This run uses the IHP SG13G2 PDK with a modified .lib file. The gates' delay, capacitance and power values were changed, so the results differ from those of the original IHP SG13G2. The other PDK files (.lef, .gds, wire RC) are unchanged.

`config.mk`:
```
export PLATFORM = ihp-sg13g2
export DESIGN_NAME = cmac_axis_tx_arb
export DESIGN_NICKNAME = d
export VERILOG_FILES = /design/src/rtl/cmac_axis_tx_arb.sv
export SDC_FILE = /design/constraint.sdc
export NUM_CORES = 2
export LEC_CHECK = 0
export BUFFER_PORTS_ARGS = -buffer_cell sg13g2_buf_2
export CORE_AREA = 24 24 603 606
export CTS_BUF_LIST = sg13g2_buf_16
export CTS_CLUSTER_SIZE = 8
export DETAILED_ROUTE_END_ITERATION = 7
export DIE_AREA = 0 0 627 630
export LIB_FILES = /design/modified/sg13g2_stdcell_typ_1p20V_25C.lib
export PLACE_DENSITY = 0.58
export SETUP_SLACK_MARGIN = 0.02
export SLEW_MARGIN = 20
export SYNTH_ARGS = -nofsm -noshare
export SYNTH_HDL_FRONTEND = slang
export SYNTH_SLANG_ARGS = --single-unit
```
`constraint.sdc`:
```
create_clock -name aclk -period 4 [get_ports aclk]
set_input_delay 0.4 -clock aclk [delete_from_list [all_inputs] [get_ports aclk]]
set_output_delay 0.4 -clock aclk [all_outputs]
set_load 0.05 [all_outputs]
```
`src/rtl/cmac_axis_tx_arb.sv`:
```
// cmac_axis_tx_arb: packet-atomic round-robin merge of NUM_CH AXIS sources onto the CMAC TX port,
// with a 2-entry registered output buffer, malformed-beat flagging and oversize truncation/drain.
module cmac_axis_tx_arb #(
   parameter int NUM_CH    = 2,
   parameter int DATA_W    = 512,
   parameter int MAX_BEATS = 256,
   parameter int CNT_W     = 32
) (
   input  logic                       aclk,
   input  logic                       aresetn,
   input  logic                       tx_enable,
   input  logic [NUM_CH*DATA_W-1:0]   s_axis_tdata,
   input  logic [NUM_CH*DATA_W/8-1:0] s_axis_tkeep,
   input  logic [NUM_CH-1:0]          s_axis_tvalid,
   input  logic [NUM_CH-1:0]          s_axis_tlast,
   input  logic [NUM_CH-1:0]          s_axis_tuser,
   output logic [NUM_CH-1:0]          s_axis_tready,
   output logic [DATA_W-1:0]          m_axis_tdata,
   output logic [DATA_W/8-1:0]        m_axis_tkeep,
   output logic                       m_axis_tvalid,
   output logic                       m_axis_tlast,
   output logic                       m_axis_tuser,
   input  logic                       m_axis_tready,
   output logic [2:0]                 grant_ch,
   output logic                       busy,
   output logic [NUM_CH*CNT_W-1:0]    pkt_cnt,
   output logic [15:0]                trunc_cnt
);
   localparam int KW = DATA_W/8;
   localparam int BW = $clog2(MAX_BEATS+1);
   typedef enum logic [1:0] {IDLE, XFER, DROP} state_t;
   typedef struct packed {
      logic [DATA_W-1:0] d;
      logic [KW-1:0]     k;
      logic              l;
      logic              u;
   } beat_t;
   state_t state_q, state_d;
   logic [2:0] grant_q, grant_d, nxt_ch;
   logic found, ch_rdy, acc, trunc, push, pop, vld_q, vld_d;
   logic [BW-1:0] beat_q, beat_d;
   logic [1:0] cnt_q, cnt_d;
   logic [DATA_W-1:0] sel_d;
   logic [KW-1:0] sel_k, kp1;
   logic sel_v, sel_l, sel_u;
   beat_t in_beat, head_q, head_d, tail_q, tail_d;
   logic [NUM_CH*CNT_W-1:0] pkt_q, pkt_d;
   logic [15:0] trunc_q, trunc_d;

   always_ff @(posedge aclk or negedge aresetn)
      if (!aresetn) begin
         state_q <= IDLE;
         grant_q <= 3'(NUM_CH-1);
         beat_q  <= '0;
      end else begin
         state_q <= state_d;
         grant_q <= grant_d;
         beat_q  <= beat_d;
      end

   // round-robin search starts one past the last grant; lowest distance wins
   always_comb begin
      nxt_ch  = grant_q;
      found   = 1'b0;
      for (int i = NUM_CH; i >= 1; i--)
         if (s_axis_tvalid[(int'(grant_q) + i) % NUM_CH]) begin
            nxt_ch = 3'((int'(grant_q) + i) % NUM_CH);
            found  = 1'b1;
         end
      state_d = state_q;
      grant_d = grant_q;
      beat_d  = beat_q;
      if (state_q == IDLE) begin
         beat_d = '0;
         if (tx_enable && found) begin
            state_d = XFER;
            grant_d = nxt_ch;
         end
      end else if (acc) begin
         if (state_q == XFER) beat_d = beat_q + BW'(1);
         state_d = sel_l ? IDLE : trunc ? DROP : state_q;
      end
   end

   always_comb begin
      sel_d = '0;
      sel_k = '0;
      sel_v = 1'b0;
      sel_l = 1'b0;
      sel_u = 1'b0;
      s_axis_tready = '0;
      ch_rdy = state_q == XFER ? cnt_q < 2'd2 : state_q == DROP;
      for (int c = 0; c < NUM_CH; c++)
         if (grant_q == 3'(c)) begin
            sel_d = s_axis_tdata[c*DATA_W +: DATA_W];
            sel_k = s_axis_tkeep[c*KW +: KW];
            sel_v = s_axis_tvalid[c];
            sel_l = s_axis_tlast[c];
            sel_u = s_axis_tuser[c];
            s_axis_tready[c] = ch_rdy;
         end
      acc   = ch_rdy && sel_v;
      push  = acc && state_q == XFER;
      trunc = push && !sel_l && beat_q == BW'(MAX_BEATS-1);
      kp1   = sel_k + KW'(1);
      in_beat.d = sel_d;
      in_beat.k = sel_k;
      in_beat.l = sel_l || trunc;
      // a contiguous last-beat keep is 2^n-1, so k & (k+1) flags any hole
      in_beat.u = sel_u || (sel_l && sel_k == '0) || (!sel_l && sel_k != '1)
                  || (sel_l && |(sel_k & kp1)) || trunc;
   end

   always_comb begin
      pop    = vld_q && m_axis_tready;
      head_d = head_q;
      tail_d = tail_q;
      if (cnt_q == 2'd2 && pop) head_d = tail_q;
      else if (push && (cnt_q == 2'd0 || pop)) head_d = in_beat;
      if (push && cnt_q == 2'd1 && !pop) tail_d = in_beat;
      cnt_d   = cnt_q + 2'(push) - 2'(pop);
      vld_d   = cnt_d != 2'd0;
      pkt_d   = pkt_q;
      for (int c = 0; c < NUM_CH; c++)
         if (push && sel_l && grant_q == 3'(c))
            pkt_d[c*CNT_W +: CNT_W] = pkt_q[c*CNT_W +: CNT_W] + CNT_W'(1);
      trunc_d = trunc_q + 16'(trunc && trunc_q != 16'hFFFF);
   end

   always_ff @(posedge aclk or negedge aresetn)
      if (!aresetn) begin
         head_q  <= '0;
         tail_q  <= '0;
         cnt_q   <= '0;
         vld_q   <= 1'b0;
         pkt_q   <= '0;
         trunc_q <= '0;
      end else begin
         head_q  <= head_d;
         tail_q  <= tail_d;
         cnt_q   <= cnt_d;
         vld_q   <= vld_d;
         pkt_q   <= pkt_d;
         trunc_q <= trunc_d;
      end

   assign m_axis_tdata  = head_q.d;
   assign m_axis_tkeep  = head_q.k;
   assign m_axis_tlast  = head_q.l;
   assign m_axis_tuser  = head_q.u;
   assign m_axis_tvalid = vld_q;
   assign grant_ch      = grant_q;
   assign busy          = state_q != IDLE || vld_q;
   assign pkt_cnt       = pkt_q;
   assign trunc_cnt     = trunc_q;
endmodule

```
`ihp-sg13g2_excerpts/config.mk`:
```
# From ihp-sg13g2/config.mk (excerpt)
# The design's config.mk overrides what is set with ?=.
export DONT_USE_CELLS += \
sg13g2_lgcp_1 \
sg13g2_sighold \
sg13g2_slgcp_1 \
sg13g2_dfrbp_2
export IO_PLACER_V ?= Metal2
export IO_PLACER_H ?= Metal3
export CORE_MARGIN ?= 17.5
export PLACE_DENSITY ?= 0.65
export MIN_ROUTING_LAYER    ?= Metal2
export MAX_ROUTING_LAYER    ?= Metal5
```
`ihp-sg13g2_excerpts/tech.lef`:
```
# From ihp-sg13g2/lef/sg13g2_tech.lef (excerpt)
LAYER Metal1
  TYPE ROUTING ;
  DIRECTION HORIZONTAL ;
  PITCH 0.42 ;
  WIDTH 0.16 ;
END Metal1
LAYER Metal2
  TYPE ROUTING ;
  DIRECTION VERTICAL ;
  PITCH 0.48 ;
  WIDTH 0.20 ;
END Metal2
LAYER Metal3
  TYPE ROUTING ;
  DIRECTION HORIZONTAL ;
  PITCH 0.42 ;
  WIDTH 0.20 ;
END Metal3
LAYER Metal4
  TYPE ROUTING ;
  DIRECTION VERTICAL ;
  PITCH 0.48 ;
  WIDTH 0.20 ;
END Metal4
LAYER Metal5
  TYPE ROUTING ;
  DIRECTION HORIZONTAL ;
  PITCH 0.42 ;
  WIDTH 0.20 ;
END Metal5
# From ihp-sg13g2/lef/sg13g2_stdcell.lef (excerpt)
SITE CoreSite
  CLASS CORE ;
  SIZE 0.48 BY 3.78 ;
END CoreSite
```
`ihp-sg13g2_excerpts/setRC.tcl`:
```
# From ihp-sg13g2/setRC.tcl (excerpt)
# kohm/um and pF/um, for estimates until the routed wires are extracted.
set_layer_rc -layer Metal2 -resistance 2.53519E-03 -capacitance 1.69121E-04
set_layer_rc -layer Metal3 -resistance 1.54329E-03 -capacitance 1.82832E-04
set_layer_rc -layer Metal4 -resistance 6.31424E-04 -capacitance 1.66454E-04
set_layer_rc -layer Metal5 -resistance 6.84051E-04 -capacitance 8.57431E-05
set_wire_rc -signal -resistance 2.07259E-03 -capacitance 1.73072E-04
set_wire_rc -clock -resistance 2.48603E-03 -capacitance 1.44812E-04
```
`ihp-sg13g2_excerpts/modified/cells.lib`:
```
/* modified .lib: these are not the original PDK's values */
/* An excerpt, not the whole library; the values are the modified ones that the flow read. Cells:
   for some kinds of gate, the type with the most instances after synthesis. It also covers part of
   the worst setup path after layout. Delay tables are given for some arcs of that path, cut to the
   rows and columns near its slews and loads. Of an arc's conditions, only those that set its delay
   on the path are kept. The other tables are samples, cut to their first index points. Other cells,
   attributes and tables are omitted. */
/* /design/modified/sg13g2_stdcell_typ_1p20V_25C.lib (modified) */
library (sg13g2_stdcell_typ_1p20V_25C) {
  delay_model : table_lookup;
  capacitive_load_unit (1,pf);
  leakage_power_unit : "1pW";
  time_unit : "1ns";
  voltage_unit : "1V";
  input_threshold_pct_fall : 50;
  input_threshold_pct_rise : 50;
  nom_voltage : 1.2;
  output_threshold_pct_fall : 50;
  output_threshold_pct_rise : 50;
  slew_lower_threshold_pct_fall : 20;
  slew_lower_threshold_pct_rise : 20;
  slew_upper_threshold_pct_fall : 80;
  slew_upper_threshold_pct_rise : 80;
  power_lut_template (POWER_7x7ds1) {
    variable_1 : input_transition_time;
    variable_2 : total_output_net_capacitance;
  }
  lu_table_template (TIMING_DELAY_7x7ds1) {
    variable_1 : input_net_transition;
    variable_2 : total_output_net_capacitance;
  }
  power_lut_template (passive_POWER_7x1ds1) {
    variable_1 : input_transition_time;
  }
  cell (sg13g2_a21oi_1) {
    area : 9.072;
    cell_leakage_power : 114.477;
    pin (Y) {
      direction : "output";
      function : "!((A1*A2)+B1)";
      timing () {
        related_pin : "A2";
        timing_sense : negative_unate;
        timing_type : combinational;
        cell_fall (TIMING_DELAY_7x7ds1) {
          index_1 ("0.0966, 0.174");
          index_2 ("0.001, 0.0234");
          values ( \
            "0.108063, 0.261619", \
            "0.136269, 0.309805" \
          );
        }
      }
      internal_power () {
        related_pin : "B1";
        rise_power (POWER_7x7ds1) {
          index_1 ("0.0186, 0.0966");
          index_2 ("0.001, 0.0234");
          values ( \
            "0.00416703, 0.00499845", \
            "0.00405658, 0.00453602" \
          );
        }
      }
    }
    pin (A1) {
      direction : "input";
      capacitance : 0.00286322;
    }
    pin (A2) {
      direction : "input";
      capacitance : 0.00289702;
    }
    pin (B1) {
      direction : "input";
      capacitance : 0.00273438;
    }
  }
  cell (sg13g2_and2_1) {
    area : 9.072;
    cell_leakage_power : 123.849;
    pin (X) {
      direction : "output";
      function : "(A*B)";
      timing () {
        related_pin : "A";
        timing_sense : positive_unate;
        timing_type : combinational;
        cell_rise (TIMING_DELAY_7x7ds1) {
          index_1 ("0.0186, 0.0966, 0.174");
          index_2 ("0.001, 0.0234");
          values ( \
            "0.106076, 0.216131", \
            "0.15758, 0.269192", \
            "0.191378, 0.304312" \
          );
        }
      }
    }
    pin (A) {
      direction : "input";
      capacitance : 0.00274596;
    }
    pin (B) {
      direction : "input";
      capacitance : 0.00273901;
    }
  }
  cell (sg13g2_buf_1) {
    area : 7.2576;
    cell_leakage_power : 155.547;
    pin (X) {
      direction : "output";
      function : "A";
      timing () {
        related_pin : "A";
        timing_sense : positive_unate;
        timing_type : combinational;
        cell_rise (TIMING_DELAY_7x7ds1) {
          index_1 ("0.0186, 0.0966, 0.174, 0.3294, 0.6408");
          index_2 ("0.001, 0.0234, 0.039, 0.0648, 0.108");
          values ( \
            "0.0859826, 0.199495, 0.274881, 0.399317, 0.607176", \
            "0.143546, 0.258164, 0.333674, 0.457914, 0.666092", \
            "0.179553, 0.295448, 0.370813, 0.495263, 0.703162", \
            "0.229931, 0.350678, 0.425902, 0.549789, 0.757444", \
            "0.297657, 0.430784, 0.505362, 0.629092, 0.835976" \
          );
        }
      }
    }
    pin (A) {
      direction : "input";
      capacitance : 0.00224076;
    }
  }
  cell (sg13g2_dfrbpq_1) {
    area : 48.9888;
    cell_leakage_power : 980.191;
    pin (Q) {
      direction : "output";
      function : "IQ";
    }
    pin (CLK) {
      direction : "input";
      capacitance : 0.00274198;
      internal_power () {
        rise_power (passive_POWER_7x1ds1) {
          index_1 ("0.0186, 0.0966, 0.174");
          values ( \
            "0.0196633, 0.0189757, 0.0190227" \
          );
        }
      }
    }
    pin (D) {
      direction : "input";
      capacitance : 0.00140542;
    }
    pin (RESET_B) {
      direction : "input";
      capacitance : 0.00503579;
    }
    ff (IQ,IQN) {
      clear : "RESET_B'";
      clocked_on : "CLK";
      next_state : "D";
    }
  }
  cell (sg13g2_dfrbpq_2) {
    area : 50.8032;
    pin (Q) {
      direction : "output";
      function : "IQ";
      timing () {
        related_pin : "CLK";
        timing_sense : non_unate;
        timing_type : rising_edge;
        cell_rise (TIMING_DELAY_7x7ds1) {
          index_1 ("0.0186, 0.0966, 0.174");
          index_2 ("0.001, 0.0468, 0.078");
          values ( \
            "0.311511, 0.444996, 0.526015", \
            "0.381352, 0.51482, 0.595778", \
            "0.42913, 0.562568, 0.64345" \
          );
        }
      }
    }
    pin (CLK) {
      direction : "input";
      capacitance : 0.00275127;
    }
    pin (D) {
      direction : "input";
      capacitance : 0.00140905;
    }
    pin (RESET_B) {
      direction : "input";
      capacitance : 0.00507941;
    }
    ff (IQ,IQN) {
      clear : "RESET_B'";
      clocked_on : "CLK";
      next_state : "D";
    }
  }
  cell (sg13g2_dlygate4sd3_1) {
    area : 16.3296;
    pin (X) {
      direction : "output";
      function : "A";
      timing () {
        related_pin : "A";
        timing_sense : positive_unate;
        timing_type : combinational;
        cell_fall (TIMING_DELAY_7x7ds1) {
          index_1 ("0.0186, 0.0966");
          index_2 ("0.001, 0.0234");
          values ( \
            "0.620949, 0.7561", \
            "0.69559, 0.830699" \
          );
        }
      }
    }
    pin (A) {
      direction : "input";
      capacitance : 0.00148673;
    }
  }
  cell (sg13g2_inv_1) {
    area : 5.4432;
    cell_leakage_power : 116.556;
    pin (Y) {
      direction : "output";
      function : "!(A)";
      timing () {
        related_pin : "A";
        timing_sense : negative_unate;
        timing_type : combinational;
        cell_rise (TIMING_DELAY_7x7ds1) {
          index_1 ("0.0186, 0.0966, 0.174");
          index_2 ("0.001, 0.0234");
          values ( \
            "0.0398955, 0.1647", \
            "0.0772768, 0.247115", \
            "0.095951, 0.312398" \
          );
        }
      }
    }
    pin (A) {
      direction : "input";
      capacitance : 0.00249468;
    }
  }
  cell (sg13g2_mux2_1) {
    area : 18.144;
    cell_leakage_power : 219.242;
    pin (X) {
      direction : "output";
      function : "(!S*A0)+(S*A1)";
      timing () {
        related_pin : "S";
        timing_sense : negative_unate;
        timing_type : combinational;
        when : "(A0 * !A1)";
        cell_fall (TIMING_DELAY_7x7ds1) {
          index_1 ("0.3294, 0.6408");
          index_2 ("0.001, 0.0234");
          values ( \
            "0.239447, 0.310046", \
            "0.287206, 0.357832" \
          );
        }
      }
      internal_power () {
        related_pin : "S";
        rise_power (POWER_7x7ds1) {
          index_1 ("0.0186, 0.0966");
          index_2 ("0.001, 0.0234, 0.039");
          values ( \
            "0.0162474, 0.0169287, 0.0169779", \
            "0.0160839, 0.0167306, 0.0168352" \
          );
        }
      }
    }
    pin (A0) {
      direction : "input";
      capacitance : 0.00269713;
    }
    pin (A1) {
      direction : "input";
      capacitance : 0.00279807;
    }
    pin (S) {
      direction : "input";
      capacitance : 0.0048988;
    }
  }
  cell (sg13g2_nand2b_1) {
    area : 9.072;
    cell_leakage_power : 149.197;
    pin (Y) {
      direction : "output";
      function : "!(!A_N*B)";
      timing () {
        related_pin : "A_N";
        timing_sense : positive_unate;
        timing_type : combinational;
        cell_fall (TIMING_DELAY_7x7ds1) {
          index_1 ("0.0966, 0.174");
          index_2 ("0.001, 0.0234");
          values ( \
            "0.10055, 0.202976", \
            "0.12173, 0.224472" \
          );
        }
      }
    }
    pin (A_N) {
      direction : "input";
      capacitance : 0.00190585;
    }
    pin (B) {
      direction : "input";
      capacitance : 0.00257156;
    }
  }
  cell (sg13g2_nor2_1) {
    area : 7.2576;
    cell_leakage_power : 88.7281;
    pin (Y) {
      direction : "output";
      function : "!(A+B)";
      timing () {
        related_pin : "A";
        timing_sense : negative_unate;
        timing_type : combinational;
        cell_rise (TIMING_DELAY_7x7ds1) {
          index_1 ("0.0186, 0.0966");
          index_2 ("0.001, 0.0234, 0.039");
          values ( \
            "0.0713114, 0.293959, 0.446583", \
            "0.111538, 0.346868, 0.500006" \
          );
        }
      }
    }
    pin (A) {
      direction : "input";
      capacitance : 0.00325353;
    }
    pin (B) {
      direction : "input";
      capacitance : 0.00312339;
    }
  }
  cell (sg13g2_o21ai_1) {
    area : 9.072;
    cell_leakage_power : 193.759;
    pin (Y) {
      direction : "output";
      function : "!((A1+A2)*B1)";
      timing () {
        related_pin : "B1";
        timing_sense : negative_unate;
        timing_type : combinational;
        when : "(!A1 * A2)";
        cell_rise (TIMING_DELAY_7x7ds1) {
          index_1 ("0.0186, 0.0966");
          index_2 ("0.001, 0.0234");
          values ( \
            "0.0338126, 0.133983", \
            "0.0644897, 0.18996" \
          );
        }
      }
    }
    pin (A1) {
      direction : "input";
      capacitance : 0.00360756;
    }
    pin (A2) {
      direction : "input";
      capacitance : 0.00357444;
    }
    pin (B1) {
      direction : "input";
      capacitance : 0.0034343;
    }
  }
  cell (sg13g2_or2_1) {
    area : 9.072;
    cell_leakage_power : 196.47;
    pin (X) {
      direction : "output";
      function : "(A+B)";
      timing () {
        related_pin : "A";
        timing_sense : positive_unate;
        timing_type : combinational;
        cell_rise (TIMING_DELAY_7x7ds1) {
          index_1 ("0.0186, 0.0966");
          index_2 ("0.001, 0.0234");
          values ( \
            "0.0648217, 0.140692", \
            "0.10756, 0.184032" \
          );
        }
      }
    }
    pin (A) {
      direction : "input";
      capacitance : 0.00244406;
    }
    pin (B) {
      direction : "input";
      capacitance : 0.00227415;
    }
  }
  cell (sg13g2_tielo) {
    area : 7.2576;
    cell_leakage_power : 59.005;
    pin (L_LO) {
      direction : "output";
      function : "0";
    }
  }
  cell (sg13g2_xnor2_1) {
    area : 14.5152;
    cell_leakage_power : 185.029;
    pin (Y) {
      direction : "output";
      function : "!(A^B)";
      timing () {
        related_pin : "A";
        timing_sense : non_unate;
        timing_type : combinational;
        cell_rise (TIMING_DELAY_7x7ds1) {
          index_1 ("0.0186, 0.0966, 0.174");
          index_2 ("0.001, 0.0234, 0.039");
          values ( \
            "0.0723468, 0.247932, 0.367542", \
            "0.108977, 0.290715, 0.410809", \
            "0.131733, 0.327668, 0.448799" \
          );
        }
      }
    }
    pin (A) {
      direction : "input";
      capacitance : 0.00427256;
    }
    pin (B) {
      direction : "input";
      capacitance : 0.00386712;
    }
  }
}
```
(results with the modified .lib)
=== Yosys cells after proc, flatten, opt, wreduce, memory -nomap -nowiden ===
Cells that the tools add are included.

* Register bits after elaboration: 1253
* Output and inout port bits: 665
* Word-level logic and storage cells: 114

* Add/sub/neg operators: 9
* $lt $le $gt $ge: 3
* Eq/ne operators: 9
* Mux-type cells: 33
* Bitwise operators: 3
* Reductions and logical operators: 41

{| class="wikitable"
|+ Operators with widths
! kind !! count
|-
| $mux 578 || 2
|-
| $mux 512 || 2
|-
| $mux 64 || 2
|-
| $add 32x1->32 const B || 2
|-
| $add 64x1->64 const B || 1
|-
| $and 64x64->64 || 1
|-
| $logic_not 64->1 || 1
|-
| $ne 64x64->1 const B || 1
|-
| $reduce_or 64->1 || 1
|-
| $mux 9 || 3
|-
| $logic_and 1x1->1 || 17
|-
| $mux 1 || 17
|-
| $add 16x1->16 || 1
|-
| $ne 16x16->1 const B || 1
|-
| $reduce_bool 2->1 || 6
|-
| $mux 2 || 5
|-
| $add 9x1->9 const B || 1
|-
| $eq 9x8->1 const B || 1
|-
| $logic_or 1x1->1 || 7
|-
| $lt 2x3->1 const B || 2
|-
| $mux 3 || 2
|-
| $reduce_and 3->1 || 2
|-
| $eq 2x1->1 const B || 2
|-
| $eq 2x2->1 const B || 2
|-
| 12 further kinds || 16
|}

=== Logic depth before layout (Yosys ltp) ===
* Depth in word-level cells: 11
* Gate-level depth with buffers: 14

=== Worst setup path before layout ===
OpenSTA, ideal clock, no wires.

* Path kind: reg2reg
* From: register state_q[1]
* To: register pkt_q[31] (netlist: pkt_cnt[31])
* Setup time: 270 ps
* Arrival time: 3003 ps
* Slack: 726 ps
* Stages on the path, launching flop included: 15
* Buffers on the path: 6
* Clock period less this slack: 3274 ps
* Cells stage by stage: dfrbpq_1 buf_8 nor2_2 buf_8 and3_2 buf_8 and3_2 buf_8 nand3_1 buf_4 nor4_2 and4_1 buf_8 nand4_1 xnor2_1

* Longest elaborated chain between the ends: 6

{| class="wikitable"
|+ RTL lines
! what !! RTL line !! text
|-
| start, declared || 38 || <nowiki>state_t state_q, state_d;</nowiki>
|-
| start signal, assigned || 56 || <nowiki>state_q <= state_d;</nowiki>
|-
| $eq 2x2->1 or $eq 2x1->1 (tied branches) || 92, 103 ||
|-
| $mux 1 || 92 || <nowiki>ch_rdy = state_q == XFER ? cnt_q < 2'd2 : state_q == DROP;</nowiki>
|-
| $logic_and 1x1->1 || 102 || <nowiki>acc = ch_rdy && sel_v;</nowiki>
|-
| $logic_and 1x1->1 (*) || 103 || <nowiki>push = acc && state_q == XFER;</nowiki>
|-
| $logic_and 1x1->1 (*) (2 in series) || 125 || <nowiki>if (push && sel_l && grant_q == 3'(c))</nowiki>
|-
| end signal, assigned || 143 || <nowiki>pkt_q <= pkt_d;</nowiki>
|-
| end, declared || 47 || <nowiki>logic [NUM_CH*CNT_W-1:0] pkt_q, pkt_d;</nowiki>
|}

Every way passes the cells marked *; elsewhere a longest branch is shown, timed or not.
A chain may end at the register's enable or synchronous reset.

=== Final worst setup path ===
* From: register grant_q[0] (netlist: grant_ch[0])
* To: register head_q (netlist bit m_axis_tdata[401])

* Longest elaborated chain between the ends: 7

{| class="wikitable"
|+ RTL lines
! what !! RTL line !! text
|-
| start, declared || 39 || <nowiki>logic [2:0] grant_q, grant_d, nxt_ch;</nowiki>
|-
| start signal, assigned || 53 || <nowiki>grant_q <= 3'(NUM_CH-1);</nowiki>
|-
| start signal, assigned || 57 || <nowiki>grant_q <= grant_d;</nowiki>
|-
| $logic_not 3->1 || 94 || <nowiki>if (grant_q == 3'(c)) begin</nowiki>
|-
| $mux 1 (2 in series) || 94 ||
|-
| $logic_and 1x1->1 || 102 ||
|-
| $logic_and 1x1->1 || 103 ||
|-
| $logic_and 1x1->1 || 119 || <nowiki>else if (push && (cnt_q == 2'd0 || pop)) head_d = in_beat;</nowiki>
|-
| $reduce_bool 2->1 (no line) || - ||
|-
| end signal, assigned || 132 || <nowiki>head_q <= '0;</nowiki>
|-
| end signal, assigned || 139 || <nowiki>head_q <= head_d;</nowiki>
|-
| end, declared || 46 || <nowiki>beat_t in_beat, head_q, head_d, tail_q, tail_d;</nowiki>
|}

Parallel ways exist; a longest one is shown, timed or not. The select of a mux whose other input is x is not followed.

=== Use of the excerpt's cells after synthesis ===
{| class="wikitable"
|+ Instances and area
! cell type !! count !! total area (µm²)
|-
| dfrbpq_1 || 1251 || 61285.0
|-
| mux2_1 || 1098 || 19922.1
|-
| nor2_1 || 667 || 4840.8
|-
| a21oi_1 || 665 || 6032.9
|-
| o21ai_1 || 601 || 5452.3
|-
| nand2b_1 || 564 || 5116.6
|-
| buf_1 || 270 || 1959.6
|-
| xnor2_1 || 64 || 929.0
|-
| and2_1 || 46 || 417.3
|-
| inv_1 || 20 || 108.9
|-
| or2_1 || 10 || 90.7
|-
| tielo || 1 || 7.3
|-
| other types (25) || 610 || 6231.8
|-
| total || 5867 || 112394.1
|}

=== Worst setup path after layout, arc by arc ===
With extracted wires. A load is pins plus wire; the timer also models wire resistance, so a delay can differ from the table's value at that load.

* Path kind: reg2reg
* Launch clock arrival: 0.8496 ns

{| class="wikitable"
|+ Arc by arc
! cell type !! pins !! transitions !! wire delay to the input (ns) !! input slew (ns) !! fanout !! output load (pF) !! arc delay (ns) !! arrival at the output (ns)
|-
| dfrbpq_2 || CLK -> Q || rise -> rise || 0.0000 || 0.0464 || 7 || 0.0464 || 0.4685 || 1.3181
|-
| buf_8 || A -> X || rise -> rise || 0.0004 || 0.1898 || 8 || 0.0633 || 0.2547 || 1.5732
|-
| buf_8 || A -> X || rise -> rise || 0.0012 || 0.0852 || 8 || 0.0352 || 0.1758 || 1.7502
|-
| buf_2 || A -> X || rise -> rise || 0.0007 || 0.0566 || 8 || 0.0326 || 0.2126 || 1.9636
|-
| buf_1 || A -> X || rise -> rise || 0.0007 || 0.1316 || 2 || 0.0063 || 0.1870 || 2.1512
|-
| buf_2 || A -> X || rise -> rise || 0.0000 || 0.0664 || 8 || 0.0664 || 0.3046 || 2.4559
|-
| buf_1 || A -> X || rise -> rise || 0.0040 || 0.2443 || 3 || 0.0194 || 0.2991 || 2.7590
|-
| buf_1 || A -> X || rise -> rise || 0.0002 || 0.1546 || 7 || 0.0479 || 0.4040 || 3.1632
|-
| mux2_1 || S -> X || rise -> fall || 0.0010 || 0.3462 || 1 || 0.0065 || 0.2592 || 3.4234
|-
| dlygate4sd3_1 || A -> X || fall -> fall || 0.0001 || 0.0469 || 2 || 0.0116 || 0.7121 || 4.1356
|-
| nand2b_1 || A_N -> Y || fall -> fall || 0.0002 || 0.1084 || 1 || 0.0042 || 0.1185 || 4.2543
|-
| o21ai_1 || B1 -> Y || fall -> rise || 0.0000 || 0.0490 || 1 || 0.0046 || 0.0632 || 4.3175
|-
| a21oi_1 || A2 -> Y || rise -> fall || 0.0000 || 0.1124 || 1 || 0.0019 || 0.1199 || 4.4375
|}

* Arrival time: 4.4375 ns
* Data required time: 4.6222 ns
* Slack: 0.1847 ns

(results with the modified .lib)
==> impl_metrics.tcl <==
set metrics [dict create \
    status "finished with violations" \
    violations "fanout limit" \
    synth_top_area_cell "dfrbpq_1" \
    ys_types 37 \
    hpwlAfterDp_um 339000 \
    portBuffers 1824 \
    r2r.worst_path.cells 12 \
    hold_slack_ns 0.161 \
    hold_viol_final 0 \
    numCtsBuffers 206 \
    synth_top_area_share_pct 54.5 \
    fmax_mhz 262 \
    slew_headroom_pct 78.6 \
    maxSlewViolCount 0 \
    synth_seq_cells 1251 \
    critical_path_class "reg -> reg" \
    r2r-end "m_axis_tdata[401]" \
    start_util_pct 33.6 \
    r2r_slack_ns 0.18 \
    clock-sinks 1251 \
    synth.avg_cell_area_um2 19.2 \
    grt_first_pass_wirelength_um 567000 \
    num_io_pins 1827 \
    clock_latency_ns 0.88 \
    setup_viol 0 \
    metal3_length_um 193000 \
    die_h_um 630 \
    grt_max_degree 17 \
    min_period_ns 3.82 \
    cap_viol_max_count 0 \
    end_kind "register" \
    cp_data_required_time_ns 4.62 \
    top_layer "Metal5" \
    tap_cells 0 \
    cp-startpoint "grant_ch[0]" \
    cellPowerDensity_mw_per_mm2 565 \
    final_cell_mix "buf_2 (1910), dfrbpq_1 (1250), dlygate4sd3_1 (1239), mux2_1 (1098), buf_1 (823)" \
    layout.cells.non_filler 9608 \
    syn_area_mm2 0.112 \
    drc 0 \
    htreeDepth 5 \
    final_antenna_net_count 0 \
    placed_area_mm2 0.133 \
    start_kind "register" \
    hp-class "in -> reg" \
    cp_max_fo 8 \
    worst_slew_pin_slew_ns 0.536 \
    place_congestion 0.709 \
    coreArea_mm2 0.335 \
    antenna_found_initial 56 \
    leakage_nw 13600 \
    grt_pass1_vias 61900 \
    final_common_cell "buf_2" \
    cts_setup_buffers 0 \
    metal4_length_um 20900 \
    die-area_mm2 0.395 \
    die_w_um 627 \
    clkSlewWorstSetupHoldPaths_ns 0.05 \
    syn_to_final_growth_pct 44.5 \
    fin_util_pct 48.5 \
    skew_ns 0.0415 \
    grt.overflow.total 0 \
    layout-drive-gt1-share_pct 22.8 \
    routedWlPerCell_um 43.7 \
    wirelength_um 420000 \
    ir_drop_v 0.0313 \
    setup-tns-final_ns 0 \
    yosys-top-cells-area "dfrbpq_1 (55%), mux2_1 (18%), a21oi_1 (5.4%), o21ai_1 (4.9%), nand2b_1 (4.6%)" \
    r2r-start "grant_ch[0]" \
    vias_per_cell 6.34 \
    wl_metal2_um 203000 \
    dp_cells 8146 \
    rsz0062_at_grt "false" \
    rows 153 \
    final_cell_area_mm2 0.162 \
    first_pass_iters 5 \
    yosys_warnings 1 \
    num_vias 60900 \
    nets 10800 \
    cts_tree "built" \
    synth-seq-area-share_pct 54.5 \
    clockBufferDepth 4 \
    cp-endpoint "m_axis_tdata[401]" \
    arrival_ns 4.44 \
    cts_root_buf "buf_16" \
    grt_usage_pct 13.0 \
    drv_fanout 1 \
    netlist_instances 5867 \
    drt_iter0_markers 4144 \
    fin_crit_sh_pct 95.4 \
]
## per-stage QoR
stage          setup slack, ns  total power [mW]
3_5_place_dp             0.156              72.8
2_1_floorplan            0.726              64.0
6_report                 0.185              91.8
3_3_place_gp             0.353              72.5
4_1_cts                 0.0240              91.5
5_1_grt                 0.0265              94.2
## routing by layer
metal / global-route usage (%) / up-vias
Metal1: - / 28700
Metal2: 29.7 / 29900
Metal3: 22.0 / 2110
Metal4: 0.879 / 161
Metal5: 0.253 / -
## critical path, cell delays in order (launching register included)
cell and delay (ns):
dfrbpq_2 0.47, buf_8 0.25, buf_8 0.18, buf_2 0.21, buf_1 0.19, buf_2 0.30
buf_1 0.30, buf_1 0.40, mux2_1 0.26, dlygate4sd3_1 0.71, nand2b_1 0.12, o21ai_1 0.06
a21oi_1 0.12
## flip-flops by register name, indices dropped and copies added, names as in the netlist
| name | flops |
|---|---|
| m_axis_tkeep | 64 |
| beat_q | 9 |
| m_axis_tdata | 512 |
| trunc_cnt | 16 |
| m_axis_tvalid | 1 |
| m_axis_tuser | 1 |
| state_q | 2 |
| m_axis_tlast | 1 |
| pkt_cnt | 64 |
| cnt_q | 2 |
| tail_q | 578 |
| grant_ch | 1 |
## synthesized netlist by cell type
library cell	n
buf_1	270
nand4_1	38
xnor2_1	64
and2_1	46
nor2_2	2
or2_1	10
xor2_1	26
tielo	1
nor2_1	667
buf_8	10
a21oi_1	665
buf_4	15
nand2_1	97
buf_16	2
or4_1	1
nand3_1	63
nand2b_1	564
and4_1	12
nor3_2	1
nor4_2	3
o21ai_1	601
nor2b_1	15
dfrbpq_1	1251
nor4_1	16
a221oi_1	5
nand2b_2	1
inv_2	1
mux2_1	1098
buf_2	209
and3_2	2
nand3b_1	12
nor3_1	33
nor2b_2	3
and3_1	11
inv_1	20
a21o_1	14
a22oi_1	18
## cells by family after synthesis
logic type	synth area share (%)
AO/OA/AOI/OAI	10.6
multiplexers	17.7
flip-flops	54.5
other	0.00646
buffers and inverters	4.02
XOR/XNOR	1.16
AND/OR/NAND/NOR	11.9
## where the power goes
part	total (mW)	switching (mW)	internal [mW]
logic	29.9	13.8	16.1
registers	46.2	2.21	44.0
clock network	15.7	4.00	11.7
total	91.8	20.0	71.8
## how the worst min path moves through the flow
stage | end | slack, ns | from | cells past startpoint
4_1_cts | tail_q[22] | 0.0006 | s_axis_tkeep[20] | 3
3_5_place_dp | pkt_cnt[63] | 0.49 | pkt_cnt[63] | 1
5_1_grt | m_axis_tdata[202] | 0.004 | s_axis_tdata[202] | 5
6_report | m_axis_tdata[434] | 0.16 | s_axis_tdata[946] | 5
3_3_place_gp | trunc_cnt[15] | 0.49 | trunc_cnt[15] | 1
2_1_floorplan | tail_q[0] | 0.47 | tail_q[0] | 2
## cell type report
cell class,count,area (um2)
Clock buffer,209,9480
Sequential cell,1251,61300
Inverter,21,116
Antenna cell,11,59.9
Multi-Input combinational cell,4088,46600
Clock inverter,3,21.8
Tie cell,2,14.5
Timing Repair Buffer,4023,44800
Fill cell,18400,172000
## what timing repair did
action	in CTS	in global routing
resized for setup	0	5
hold endpoints to repair	1064	43
setup endpoints to repair	0	138
hold buffers	1193	46
Power figures use the tool's default switching activity.
